### src/rtl/bcd_serial_addsub_if.sv
// Handshake and operand/result bundle for the digit-serial BCD adder/subtractor.
// Master drives the request side; slave returns status and the registered result.
interface bcd_serial_addsub_if #(
    parameter int DIGITS = 4
);
    logic                  start;
    logic                  sub;
    logic [4*DIGITS-1:0]   a;
    logic [4*DIGITS-1:0]   b;
    logic                  cin;
    logic                  ready;
    logic                  busy;
    logic                  done;
    logic [4*DIGITS-1:0]   sum;
    logic                  cout;
    logic                  invalid;

    modport master (
        output start, sub, a, b, cin,
        input  ready, busy, done, sum, cout, invalid
    );

    modport slave (
        input  start, sub, a, b, cin,
        output ready, busy, done, sum, cout, invalid
    );
endinterface

### src/rtl/bcd_serial_addsub.sv
// Digit-serial packed-BCD adder/subtractor, one digit per clock, LSD first.
// Optional macro BCD_SERIAL_SAT_EN: add-mode overflow saturates the sum to all 9s.
module bcd_serial_addsub #(
    parameter int DIGITS = 4
) (
    input  logic                  clk,
    input  logic                  rst,
    bcd_serial_addsub_if.slave    bus
);
    localparam int W  = 4 * DIGITS;
    localparam int CW = (DIGITS > 1) ? $clog2(DIGITS) : 1;

    typedef enum logic [1:0] {
        IDLE = 2'd0,
        RUN  = 2'd1,
        DONE = 2'd2
    } state_t;

    // Per-digit 9's complement, 4-bit wrap for non-BCD digits.
    function automatic logic [W-1:0] nines_comp(input logic [W-1:0] v);
        logic [W-1:0] r;
        r = '0;
        for (int i = 0; i < DIGITS; i++) begin
            r[4*i +: 4] = 4'd9 - v[4*i +: 4];
        end
        return r;
    endfunction

    function automatic logic any_invalid(input logic [W-1:0] v);
        logic r;
        r = 1'b0;
        for (int i = 0; i < DIGITS; i++) begin
            if (v[4*i +: 4] > 4'd9) begin
                r = 1'b1;
            end else begin
                r = r;
            end
        end
        return r;
    endfunction

    // Returns {carry, digit}.
    function automatic logic [4:0] bcd_digit_add(input logic [3:0] x, input logic [3:0] y,
                                                 input logic c);
        logic [4:0] t;
        logic [4:0] s;
        t = {1'b0, x} + {1'b0, y} + {4'd0, c};
        if (t > 5'd9) begin
            s = t + 5'd6;
            return {1'b1, s[3:0]};
        end else begin
            return {1'b0, t[3:0]};
        end
    endfunction

    state_t          state_r, state_next_s;
    logic [W-1:0]    a_sh_r, b_sh_r, res_sh_r;
    logic            carry_r, inv_r;
    logic [CW-1:0]   cnt_r;
    logic [W-1:0]    sum_r;
    logic            cout_r, invalid_r;
    logic            ready_r, busy_r, done_r;
    logic [4:0]      digit_s;
    logic [W+3:0]    res_cat_s;
    logic [W-1:0]    res_next_s;
    logic            last_digit_s;
`ifdef BCD_SERIAL_SAT_EN
    logic            sub_r;
`endif

    // Current digit arithmetic and the result shifted in at the MSD end.
    always_comb begin
        digit_s      = bcd_digit_add(a_sh_r[3:0], b_sh_r[3:0], carry_r);
        res_cat_s    = {digit_s[3:0], res_sh_r};
        res_next_s   = res_cat_s[W+3:4];
        last_digit_s = (cnt_r == CW'(DIGITS - 1));
    end

    // FSM state register.
    always_ff @(posedge clk or posedge rst) begin
        if (rst) begin
            state_r <= IDLE;
        end else begin
            state_r <= state_next_s;
        end
    end

    // FSM next-state logic; start is only honoured in IDLE.
    always_comb begin
        state_next_s = state_r;
        case (state_r)
            IDLE: begin
                if (bus.start) begin
                    state_next_s = RUN;
                end else begin
                    state_next_s = IDLE;
                end
            end
            RUN: begin
                if (last_digit_s) begin
                    state_next_s = DONE;
                end else begin
                    state_next_s = RUN;
                end
            end
            DONE:    state_next_s = IDLE;
            default: state_next_s = IDLE;
        endcase
    end

    // Status outputs registered from the next state so they align with state_r.
    always_ff @(posedge clk or posedge rst) begin
        if (rst) begin
            ready_r <= 1'b1;
            busy_r  <= 1'b0;
            done_r  <= 1'b0;
        end else begin
            ready_r <= (state_next_s == IDLE);
            busy_r  <= (state_next_s == RUN);
            done_r  <= (state_next_s == DONE);
        end
    end

    // Operand capture, digit-serial datapath and result registers.
    always_ff @(posedge clk or posedge rst) begin
        if (rst) begin
            a_sh_r    <= '0;
            b_sh_r    <= '0;
            res_sh_r  <= '0;
            carry_r   <= 1'b0;
            inv_r     <= 1'b0;
            cnt_r     <= '0;
            sum_r     <= '0;
            cout_r    <= 1'b0;
            invalid_r <= 1'b0;
`ifdef BCD_SERIAL_SAT_EN
            sub_r     <= 1'b0;
`endif
        end else begin
            case (state_r)
                IDLE: begin
                    if (bus.start) begin
                        a_sh_r   <= bus.a;
                        b_sh_r   <= bus.sub ? nines_comp(bus.b) : bus.b;
                        carry_r  <= bus.sub ? 1'b1 : bus.cin;
                        res_sh_r <= '0;
                        cnt_r    <= '0;
                        inv_r    <= any_invalid(bus.a) | any_invalid(bus.b);
`ifdef BCD_SERIAL_SAT_EN
                        sub_r    <= bus.sub;
`endif
                    end
                end
                RUN: begin
                    a_sh_r   <= a_sh_r >> 4'd4;
                    b_sh_r   <= b_sh_r >> 4'd4;
                    res_sh_r <= res_next_s;
                    carry_r  <= digit_s[4];
                    cnt_r    <= cnt_r + CW'(1'b1);
                    if (last_digit_s) begin
`ifdef BCD_SERIAL_SAT_EN
                        sum_r <= (!sub_r && digit_s[4]) ? {DIGITS{4'h9}} : res_next_s;
`else
                        sum_r <= res_next_s;
`endif
                        cout_r    <= digit_s[4];
                        invalid_r <= inv_r;
                    end
                end
                default: begin
                end
            endcase
        end
    end

    assign bus.ready   = ready_r;
    assign bus.busy    = busy_r;
    assign bus.done    = done_r;
    assign bus.sum     = sum_r;
    assign bus.cout    = cout_r;
    assign bus.invalid = invalid_r;
endmodule
### src/flat_wrapper.sv
// flat-port wrapper written by rule: the top's interface ports become plain ports
module bcd_serial_addsub_flat 
#(
    parameter int DIGITS = 4
)
  (clk, rst, bus_start, bus_sub, bus_a, bus_b, bus_cin, bus_ready, bus_busy, bus_done, bus_sum, bus_cout, bus_invalid);
  bcd_serial_addsub_if #(.DIGITS(DIGITS)) bus_i ();
  input  logic clk;
  input  logic rst;
  input wire logic [$bits(bus_i.start)-1:0] bus_start;
  input wire logic [$bits(bus_i.sub)-1:0] bus_sub;
  input wire logic [$bits(bus_i.a)-1:0] bus_a;
  input wire logic [$bits(bus_i.b)-1:0] bus_b;
  input wire logic [$bits(bus_i.cin)-1:0] bus_cin;
  output wire logic [$bits(bus_i.ready)-1:0] bus_ready;
  output wire logic [$bits(bus_i.busy)-1:0] bus_busy;
  output wire logic [$bits(bus_i.done)-1:0] bus_done;
  output wire logic [$bits(bus_i.sum)-1:0] bus_sum;
  output wire logic [$bits(bus_i.cout)-1:0] bus_cout;
  output wire logic [$bits(bus_i.invalid)-1:0] bus_invalid;
  assign bus_i.start = bus_start;
  assign bus_i.sub = bus_sub;
  assign bus_i.a = bus_a;
  assign bus_i.b = bus_b;
  assign bus_i.cin = bus_cin;
  assign bus_ready = bus_i.ready;
  assign bus_busy = bus_i.busy;
  assign bus_done = bus_i.done;
  assign bus_sum = bus_i.sum;
  assign bus_cout = bus_i.cout;
  assign bus_invalid = bus_i.invalid;
  bcd_serial_addsub #(.DIGITS(DIGITS)) u_core (.clk(clk), .rst(rst), .bus(bus_i));
endmodule
### config.mk
export PLATFORM = asap7
export DESIGN_NAME = bcd_serial_addsub_flat
export DESIGN_NICKNAME = d
export VERILOG_FILES = /design/src/rtl/bcd_serial_addsub_if.sv /design/src/rtl/bcd_serial_addsub.sv /design/src/flat_wrapper.sv
export SDC_FILE = /design/constraint.sdc
export NUM_CORES = 1
export LEC_CHECK = 0
export BUFFER_PORTS_ARGS = -buffer_cell BUFx2_ASAP7_75t_R
export CORE_MARGIN = 1
export CORE_UTILIZATION = 52
export CORNER = BC
export DETAILED_ROUTE_END_ITERATION = 10
export PLACE_DENSITY = 0.78
export SYNTH_ARGS = -nofsm -noshare
export SYNTH_HDL_FRONTEND = slang
export SYNTH_SLANG_ARGS = --single-unit
export TNS_END_PERCENT = 10
### constraint.sdc
# times in ps, capacitances in fF
create_clock -name clk -period 285 [get_ports clk]
set_clock_uncertainty 15 [all_clocks]
set_input_delay 57 -clock clk [delete_from_list [all_inputs] [get_ports clk]]
set_output_delay 57 -clock clk [all_outputs]
set_load 2 [all_outputs]
==> flow_metrics.env, run 1 <==
export IMPL_outcome="complete, no violations"
export IMPL_holdPathStages=2
export IMPL_wirelength_um=957
export IMPL_layout_drive_gt1_share_pct=35.1
export IMPL_rsz0062_at_grt="false"
export IMPL_dr_wl_m4_um=92
export IMPL_path_cells="INVx2 -> FAx1 -> MAJx2 -> MAJx2 -> FAx1 -> BUFx3 -> OR3x1 -> OA211x2 -> OAI22x1"
export IMPL_yosysSeqAreaShare_pct=48.9
export IMPL_setup_viol=0
export IMPL_vias=3632
export IMPL_cts_sinks=69
export IMPL_critPathRequiredTime_ps=302
export IMPL_report_final_slew_viol_count=0
export IMPL_grt_max_degree=41
export IMPL_synth_top_area_share_pct=48.9
export IMPL_maxCapViolCount=0
export IMPL_ant_nets=0
export IMPL_yosysTopAreaCell="DFFASRHQNx1"
export IMPL_die_area_um2=147
export IMPL_slowest_delay_ps=49
export IMPL_wl_per_cell_um=1.71
export IMPL_placed_cells=541
export IMPL_first_pass_iters=4
export IMPL_endpoint_kind="flop"
export IMPL_yosys_top_cells_area="DFFASRHQNx1 (49%), AOI21x1 (5.0%), OA21x2 (4.6%), OAI22x1 (4.4%), INVx1 (4.3%)"
export IMPL_port_buffers=57
export IMPL_globalRoutem2Util_pct=17.9
export IMPL_critPathTopFamily="adder cells"
export IMPL_syn_to_final_growth_pct=19.1
export IMPL_fin_crit_sh_pct=97.1
export IMPL_die_height_um=12.1
export IMPL_max_slew_worst_pin_slew_ps=132
export IMPL_intPower_mw=1.37
export IMPL_start_util_pct=53.0
export IMPL_clk_latency_ps=46
export IMPL_critPathArrivalTime_ps=293
export IMPL_cts_htree_levels=3
export IMPL_p_sw_share_pct=41.1
export IMPL_stdcell_count=559
export IMPL_n_antenna_cell=0
export IMPL_use_m3_pct=17.0
export IMPL_grt_use_total_pct=8.21
export IMPL_cts_tree="done"
export IMPL_slew_headroom_pct=58.9
export IMPL_worstPathMaxFanout=3
export IMPL_grt_pass1_wl_mm=1.60
export IMPL_io_pins=58
export IMPL_leakagePower_nw=28.9
export IMPL_cts_hold_buf=0
export IMPL_route_detailed_drc=0
export IMPL_routabilityCongestion=0.537
export IMPL_yosys_warnings=1
export IMPL_crit_path_start_kind="flop"
export IMPL_powerDensity_mw_per_mm2=36500
export IMPL_p_switching_mw=0.956
export IMPL_drt_iter0_markers=83
export IMPL_wl_m2_um=354
export IMPL_num_rows=37
export IMPL_core_area_um2=101
export IMPL_reg2reg_depth=9
export IMPL_synthArstFlopShare_pct=100
export IMPL_m3_length_um=485
export IMPL_timing_final_hold_violations=0
export IMPL_finalNetCount=520
export IMPL_busiest_layer="M2"
export IMPL_hp_class="primary input to flop"
export IMPL_root_buffer="BUFx2"
export IMPL_crit_buf_inv=2
export IMPL_drt_vias_per_instance=6.50
export IMPL_clockPowerShare_pct=10.6
export IMPL_cts_buffer_depth=2
export IMPL_min_period_ps=277
export IMPL_worst_path_stages=9
export IMPL_pwr_share_comb_pct=56.8
export IMPL_die_x_um=12.1
export IMPL_slowest_stage="DFFASRHQNx1"
export IMPL_avgSynthCellArea_um2=0.151
export IMPL_final_util_pct=63.1
export IMPL_clkTransAtPathRegs_ps=25
export IMPL_p_total_mw=2.32
export IMPL_ys_types=35
export IMPL_dp_hpwl_um=686
export IMPL_grt_ovfl_total=0
export IMPL_synth_seq_cells=69
export IMPL_finalInstanceArea_um2=63.7
export IMPL_seqPwrFrac_pct=32.6
export IMPL_place_area_um2=61.9
export IMPL_numCtsBuffers=9
export IMPL_yosys_most_used_dff="DFFASRHQNx1"
export IMPL_synth_cells=353
export IMPL_ir_drop_v=0.0110
export IMPL_grt_pass1_vias=3564
export IMPL_use_m4_pct=3.20
export IMPL_syn_area_um2=53.4
export IMPL_clock_fmax_ghz=3.62
export IMPL_worstSetupPathType="flop to flop"
## metrics by stage
| step | hold WS (ps) | setup WS [ps] | TNS (ps) |
|---|---|---|---|
| after CTS | 3.85 | 0.385 | 0 |
| final | 5.36 | 8.40 | 0 |
| after detailed placement | 23.4 | -27.4 | -137 |
| after global routing | 1.47 | 0.792 | 0 |
| after floorplan | 22.1 | -6.49 | -9.23 |
| after global placement | 23.2 | -19.0 | -73.3 |
## state kept, by name, indices dropped and copies added (netlist names)
register            cells
u_core.a_sh_r          16
u_core.b_sh_r          16
u_core.bus.sum         16
u_core.res_sh_r        12
u_core.cnt_r            2
u_core.bus.busy         1
u_core.bus.cout         1
u_core.bus.done         1
u_core.bus.invalid      1
u_core.bus.ready        1
u_core.carry_r          1
u_core.inv_r            1
## layer usage
layer	vias up	part of all wire, %
M7	-	0
M6	0	0
M5	0	2.6
M4	29	9.6
M3	186	51
M2	2049	37
M1	1368	-
## area by class of cell
cell class	count	area (µm²)
multi-input cells	203	22.6
clock buffers	14	1.44
tie cells	69	3.02
flip-flops and latches	69	26.2
repair buffers	72	5.53
clock inverters	2	0.160
fillers	555	37.2
inverters	56	2.58
well taps	74	2.16
## cells by family after synthesis
logic type	count (synthesis)	share of synthesized area [%]
xor gates and xnor gates	12	3.60
buffers and inverters	80	8.65
DFF	69	48.9
AOI/OAI and AO/OA	106	23.7
and+or+nand+nor	80	13.4
other	1	0.0819
adders and majority gates	5	1.64
## power by group through the flow
| stage | sequential, mW | clock [mW] | combinational [mW] |
|---|---|---|---|
| after global placement | 0.767 | 0 | 1.26 |
| final | 0.759 | 0.246 | 1.32 |
| after floorplan | 0.749 | 0 | 1.12 |
| after detailed placement | 0.772 | 0 | 1.28 |
| after CTS | 0.759 | 0.249 | 1.32 |
| after global routing | 0.771 | 0.260 | 1.38 |
## synthesized netlist by cell type, types with 3 or more instances
cell         number
NAND2x1          21
BUFx2            18
OA21x2           24
AND4x1            4
FAx1              3
DFFASRHQNx1      69
NOR2x1            3
INVx1            52
AO22x1            5
AO21x1            8
AND2x2           11
OA211x2          19
OAI22x1          16
XNOR2x2          10
AOI21x1          23
OR3x1            24
BUFx6f            4
OR2x2             4
OAI21x1           5
AND3x1            9
## cells in the final DEF, fill, tap and decap left out, drive strengths merged
master	Yosys	routed
XOR2	2	2
AO32	1	1
TIEHI	1	69
AOI211	1	1
OAI22	16	16
NOR2	3	3
AND2	11	11
AO22	5	5
BUF	24	86
INV	56	58
OAI21	5	5
OR2	4	4
OR5	2	2
OR4	2	2
OA211	19	19
OA21	24	24
AO21	8	8
AND4	4	4
NAND2	21	21
AO221	2	2
XNOR2	10	10
OA31	2	2
DFFASRHQN	69	69
FA	3	3
MAJ	2	2
OR3	24	24
AOI21	23	23
AND3	9	9
## final timing paths
check | start | end | slack, ps
setup / recovery | u_core.a_sh_r[0] | u_core.res_sh_r[13] | 8
hold / removal | bus_a[12] | u_core.a_sh_r[12] | 5
setup reg to reg | u_core.a_sh_r[0] | u_core.res_sh_r[13] | 8
hold reg to reg | u_core.b_sh_r[12] | u_core.b_sh_r[12] | 23
max in group asynchronous | rst | u_core.b_sh_r[8] | 175
min in group asynchronous | rst | u_core.bus.sum[5] | 9
## what timing repair did
action | in CTS | in global routing
hold endpoints to repair | 0 | 0
setup endpoints to repair | 8 | 4
resized for setup | 0 | 1
setup buffers | 3 | 0
pin swaps | 2 | 1
Power figures use the tool's default switching activity.
==> run 2, diff against run 1 <==
CORE_ASPECT_RATIO = 0.7   (was not set)
CORE_MARGIN = 1.5   (was 1)
GPL_ROUTABILITY_DRIVEN = 0   (was not set)
==> run 2 against run 1 <==
Effect of this change:
- register-to-register slack gained 4 ps
- via count rose by 2.2%
- utilization grew 1.8 points
- flip-flop and latch count unchanged
- hold slack got worse by 0.52 ps
- sequential share of layout area about the same
- total power grew 1.6%
- fmax increased by 1.6%
- sequential power about the same
- critical endpoint unchanged
==> flow_metrics.env, run 2 (synthesized netlist as in run 1, its figures left out) <==
export IMPL_outcome="complete, no violations"
export IMPL_ant_nets=0
export IMPL_start_util_pct=54.5
export IMPL_io_pins=58
export IMPL_worstSetupPathType="flop to flop"
export IMPL_ir_drop_v=0.0108
export IMPL_endpoint_kind="flop"
export IMPL_clk_latency_ps=48
export IMPL_clockPowerShare_pct=11.5
export IMPL_grt_pass1_wl_mm=1.67
export IMPL_num_rows=30
export IMPL_pwr_share_comb_pct=56.4
export IMPL_crit_path_start_kind="flop"
export IMPL_reg2reg_depth=9
export IMPL_dp_hpwl_um=743
export IMPL_cts_tree="done"
export IMPL_p_total_mw=2.36
export IMPL_layout_common_cells="DFFASRHQNx1 (69), TIEHIx1 (69), BUFx2 (57), INVx1 (50)"
export IMPL_leakagePower_nw=29.2
export IMPL_setup_viol=0
export IMPL_drt_iter0_markers=131
export IMPL_wl_per_cell_um=1.88
export IMPL_r2r_slack_ps=13
export IMPL_die_area_um2=174
export IMPL_p_sw_share_pct=41.2
export IMPL_hp_class="primary input to flop"
export IMPL_slew_headroom_pct=62.1
export IMPL_route_detailed_drc=0
export IMPL_n_antenna_cell=0
export IMPL_fillerInstances=515
export IMPL_drt_vias_per_instance=6.78
export IMPL_die_x_um=15.1
export IMPL_max_slew_worst_pin_slew_ps=121
export IMPL_cts_htree_levels=3
export IMPL_critPathArrivalTime_ps=291
export IMPL_grt_pass1_vias=3350
export IMPL_syn_to_final_growth_pct=19.0
export IMPL_rsz0062_at_grt="false"
export IMPL_core_area_um2=98.0
export IMPL_p_switching_mw=0.974
export IMPL_reg2reg_to="u_core.res_sh_r[13]"
export IMPL_r2r_start="u_core.carry_r"
export IMPL_intPower_mw=1.39
export IMPL_holdPathStages=2
export IMPL_report_final_slew_viol_count=0
export IMPL_placed_cells=526
export IMPL_timing_hold_worst_start="bus_a[12]"
export IMPL_fin_tns_setup_ps=0
export IMPL_first_pass_iters=4
export IMPL_root_buffer="BUFx4"
export IMPL_critPathRequiredTime_ps=304
export IMPL_layout_drive_gt1_share_pct=35.3
export IMPL_vias=3711
export IMPL_die_height_um=11.5
export IMPL_cts_hold_buf=0
export IMPL_grt_ovfl_total=0
export IMPL_seqPwrFrac_pct=32.2
export IMPL_cts_sinks=69
export IMPL_clkTransAtPathRegs_ps=18
export IMPL_stdcell_count=547
export IMPL_port_buffers=57
export IMPL_maxCapViolCount=0
export IMPL_timing_final_hold_violations=0
export IMPL_wirelength_mm=1.03
export IMPL_fin_crit_sh_pct=95.5
export IMPL_numCtsBuffers=9
export IMPL_whs_endpoint="u_core.a_sh_r[12]"
export IMPL_worstPathMaxFanout=5
export IMPL_grt_max_degree=41
export IMPL_grt_use_total_pct=7.41
export IMPL_clock_fmax_ghz=3.67
export IMPL_final_util_pct=64.9
export IMPL_min_period_ps=272
export IMPL_cts_buffer_depth=2
export IMPL_powerDensity_mw_per_mm2=37200
export IMPL_finalNetCount=522
[run 2: changes by cell type in the layout (fill, tap and decap cells not counted)]
cell	delta
BUFx2	-11
BUFx4	+9
INVx3	+3
BUFx3	+2
BUFx8	-1
[run 2: critical path, stage by stage (launching register included)]
cell and delay (ps):
DFFASRHQNx1 44, INVx2 12, FAx1 21, MAJx2 25, MAJx2 22, FAx1 38
BUFx3 22, OR3x1 20, OA211x2 29, OAI22x1 10
[run 2: power by group through the flow]
stage	registers (mW)	logic (mW)	clock network, mW
final	0.760	1.33	0.271
after global routing	0.771	1.39	0.283
after CTS	0.761	1.31	0.272
after detailed placement	0.771	1.27	0
after global placement	0.768	1.25	0
after floorplan	0.749	1.12	0
[run 2: area by class of cell]
class | count | area (µm²) | share of cell area, %
Multi-Input combinational cell | 203 | 22.6 | 35.6
Timing Repair Buffer | 74 | 5.70 | 8.97
Inverter | 56 | 2.58 | 4.06
Clock buffer | 11 | 1.39 | 2.18
Clock inverter | 5 | 0.379 | 0.596
Tie cell | 69 | 3.02 | 4.75
Sequential cell | 69 | 26.2 | 41.1
Tap cell | 60 | 1.75 | 2.75
[run 2: stage by stage]
stage | area (µm²) | hold WS (ps) | setup slack [ps]
after floorplan | 56.4 | 22.1 | -6.49
after global placement | 61.4 | 23.2 | -30.5
after detailed placement | 61.4 | 23.5 | -38.9
after CTS | 63.4 | 4.05 | 1.95
after global routing | 63.6 | 2.41 | 4.68
final | 63.6 | 4.84 | 12.7
[run 2: worst max-delay path by stage]
stage / slack [ps] / start / to / cells past startpoint
6_report: 13 / u_core.carry_r / u_core.res_sh_r[13] / 9
5_1_grt: 5 / u_core.a_sh_r[0] / u_core.res_sh_r[13] / 9
4_1_cts: 2 / u_core.a_sh_r[0] / u_core.res_sh_r[13] / 10
3_5_place_dp: -39 / u_core.carry_r / u_core.res_sh_r[13] / 7
3_3_place_gp: -31 / u_core.b_sh_r[0] / u_core.res_sh_r[13] / 7
2_1_floorplan: -6 / u_core.a_sh_r[0] / u_core.res_sh_r[14] / 9
[run 2: repair_timing]
item	4_1_cts	5_1_grt
endpoints found under the hold margin	0	0
endpoints found under the setup margin	8	2
pin swaps	1	2
resized for setup	0	1
setup buffers	3	3
[run 2: metal layers]
metal	vias to the layer above	GRT usage, %	wire length (µm)
M7	-	0	0
M6	0	0	0
M5	0	2.81	46
M4	51	2.73	102
M3	255	13.0	483
M2	2033	18.1	394
M1	1372	-	-
==> run 3, diff against run 2 <==
SETUP_SLACK_MARGIN = 50.0   (was not set)
==> run 3 against run 2 <==
Effect of this change:
- global-route usage hardly changed
- hold slack barely moved
- critical path depth grew 1
- total power is 0.70% higher
- clock power about the same
- non-clock buffer count rose by 1
- highest routed layer unchanged
==> flow_metrics.env, run 3 (synthesized netlist as in run 1, its figures left out) <==
export IMPL_outcome="complete, no violations"
export IMPL_pwr_share_comb_pct=56.7
export IMPL_powerDensity_mw_per_mm2=37200
export IMPL_report_final_slew_viol_count=0
export IMPL_clkTransAtPathRegs_ps=18
export IMPL_crit_path_start_kind="flop"
export IMPL_grt_pass1_wl_mm=1.67
export IMPL_die_area_um2=174
export IMPL_hp_class="primary input to flop"
export IMPL_dp_hpwl_um=743
export IMPL_grt_use_total_pct=7.41
export IMPL_timing_final_hold_violations=0
export IMPL_start_util_pct=54.5
export IMPL_cts_htree_levels=3
export IMPL_use_m4_pct=2.73
export IMPL_fin_crit_sh_pct=99.2
export IMPL_wirelength_mm=1.03
export IMPL_r2r_slack_ps=2
export IMPL_max_slew_worst_pin_slew_ps=119
export IMPL_endpoint_kind="flop"
export IMPL_die_x_um=15.1
export IMPL_syn_to_final_growth_pct=19.6
export IMPL_clockPowerShare_pct=11.4
export IMPL_n_antenna_cell=0
export IMPL_slew_headroom_pct=62.8
export IMPL_p_sw_share_pct=41.1
export IMPL_critPathRequiredTime_ps=304
export IMPL_crit_buf_inv=3
export IMPL_grt_ovfl_total=0
export IMPL_seqPwrFrac_pct=32.0
export IMPL_io_pins=58
export IMPL_layout_common_cells="DFFASRHQNx1 (69), TIEHIx1 (69), BUFx2 (56), INVx1 (50)"
export IMPL_route_detailed_drc=0
export IMPL_vias=3695
export IMPL_ant_nets=0
export IMPL_cts_sinks=69
export IMPL_num_rows=30
export IMPL_core_area_um2=98.0
export IMPL_worstSetupPathType="flop to flop"
export IMPL_critPathArrivalTime_ps=301
export IMPL_clk_latency_ps=47
export IMPL_finalInstanceArea_um2=63.9
export IMPL_rsz0062_at_grt="true"
export IMPL_cts_tree="done"
export IMPL_layout_drive_gt1_share_pct=35.5
export IMPL_globalRoutem2Util_pct=18.0
export IMPL_drt_iter0_markers=125
export IMPL_fillerInstances=514
export IMPL_cts_buffer_depth=2
export IMPL_port_buffers=57
export IMPL_grt_pass1_vias=3352
export IMPL_finalNetCount=523
export IMPL_p_total_mw=2.38
export IMPL_slowest_delay_ps=44
export IMPL_min_period_ps=283
export IMPL_maxCapViolCount=0
export IMPL_numCtsBuffers=9
export IMPL_first_pass_iters=3
export IMPL_cts_hold_buf=0
export IMPL_leakagePower_nw=29.7
export IMPL_intPower_mw=1.40
export IMPL_path_cells="INVx2 -> FAx1 -> BUFx3 -> MAJx2 -> MAJx2 -> FAx1 -> BUFx3 -> OR3x1 -> OA211x2 -> OAI22x1"
export IMPL_clock_fmax_ghz=3.54
export IMPL_wl_per_cell_um=1.89
export IMPL_root_buffer="BUFx4"
export IMPL_place_area_um2=61.4
export IMPL_setup_viol=0
export IMPL_slowest_stage="DFFASRHQNx1"
export IMPL_critPathTopFamily="adder cells"
export IMPL_ir_drop_v=0.0108
export IMPL_use_m3_pct=13.1
export IMPL_busiest_layer="M2"
export IMPL_die_height_um=11.5
export IMPL_p_switching_mw=0.978
export IMPL_worstPathMaxFanout=5
export IMPL_drt_vias_per_instance=6.74
export IMPL_grt_max_degree=41
==> run 3: cell count changes in the layout (fill, tap and decap cells not counted), sizes merged <==
cell,previous run,this run
BUF,85,86
==> run 3: worst paths after layout <==
check / start / end / cells after the start
max: u_core.carry_r / u_core.res_sh_r[13] / 10
min: bus_a[12] / u_core.a_sh_r[12] / 2
max reg2reg: u_core.carry_r / u_core.res_sh_r[13] / 10
min reg2reg: u_core.b_sh_r[15] / u_core.b_sh_r[15] / 1
max in group asynchronous: rst / u_core.bus.cout / 3
min in group asynchronous: rst / u_core.bus.sum[4] / 2
==> run 3: routing by layer <==
metal	wire length [µm]	part of all wire, %
M4	105	10
M6	0	0
M5	46	4.5
M7	0	0
M3	479	46
M2	401	39
==> run 3: power by group through the flow <==
stage	clock, mW	combinational (mW)	sequential, mW
2_1_floorplan	0	1.12	0.749
3_3_place_gp	0	1.25	0.768
3_5_place_dp	0	1.27	0.771
4_1_cts	0.272	1.31	0.761
5_1_grt	0.283	1.40	0.771
6_report	0.271	1.35	0.760
==> run 3: final cells by class <==
type / instances / area, µm² / area share, %
clock inverter: 5 / 0.379 / 0.593
timing repair buffer: 75 / 6.05 / 9.46
clock buffer: 11 / 1.39 / 2.17
multi-input combinational: 203 / 22.6 / 35.4
sequential: 69 / 26.2 / 40.9
inverter: 56 / 2.58 / 4.04
tap: 60 / 1.75 / 2.74
tie: 69 / 3.02 / 4.72
==> run 3: metrics by stage <==
step | std cells | setup slack, ps | hold slack [ps] | util, % | TNS (ps)
2_1_floorplan | 421 | -6.49 | 22.1 | - | -9.23
3_3_place_gp | 526 | -30.5 | 23.2 | 62.6 | -136
3_5_place_dp | 526 | -38.9 | 23.5 | 62.6 | -204
4_1_cts | 545 | 1.95 | 4.05 | 64.7 | 0
5_1_grt | 548 | -4.23 | 2.41 | 65.3 | -7.78
6_report | 548 | 2.25 | 4.85 | 65.3 | 0
==> run 3: timing repair <==
action	CTS	global route
setup buffers	3	3
setup endpoints to repair	9	13
pin swaps	1	10
resized for setup	0	8
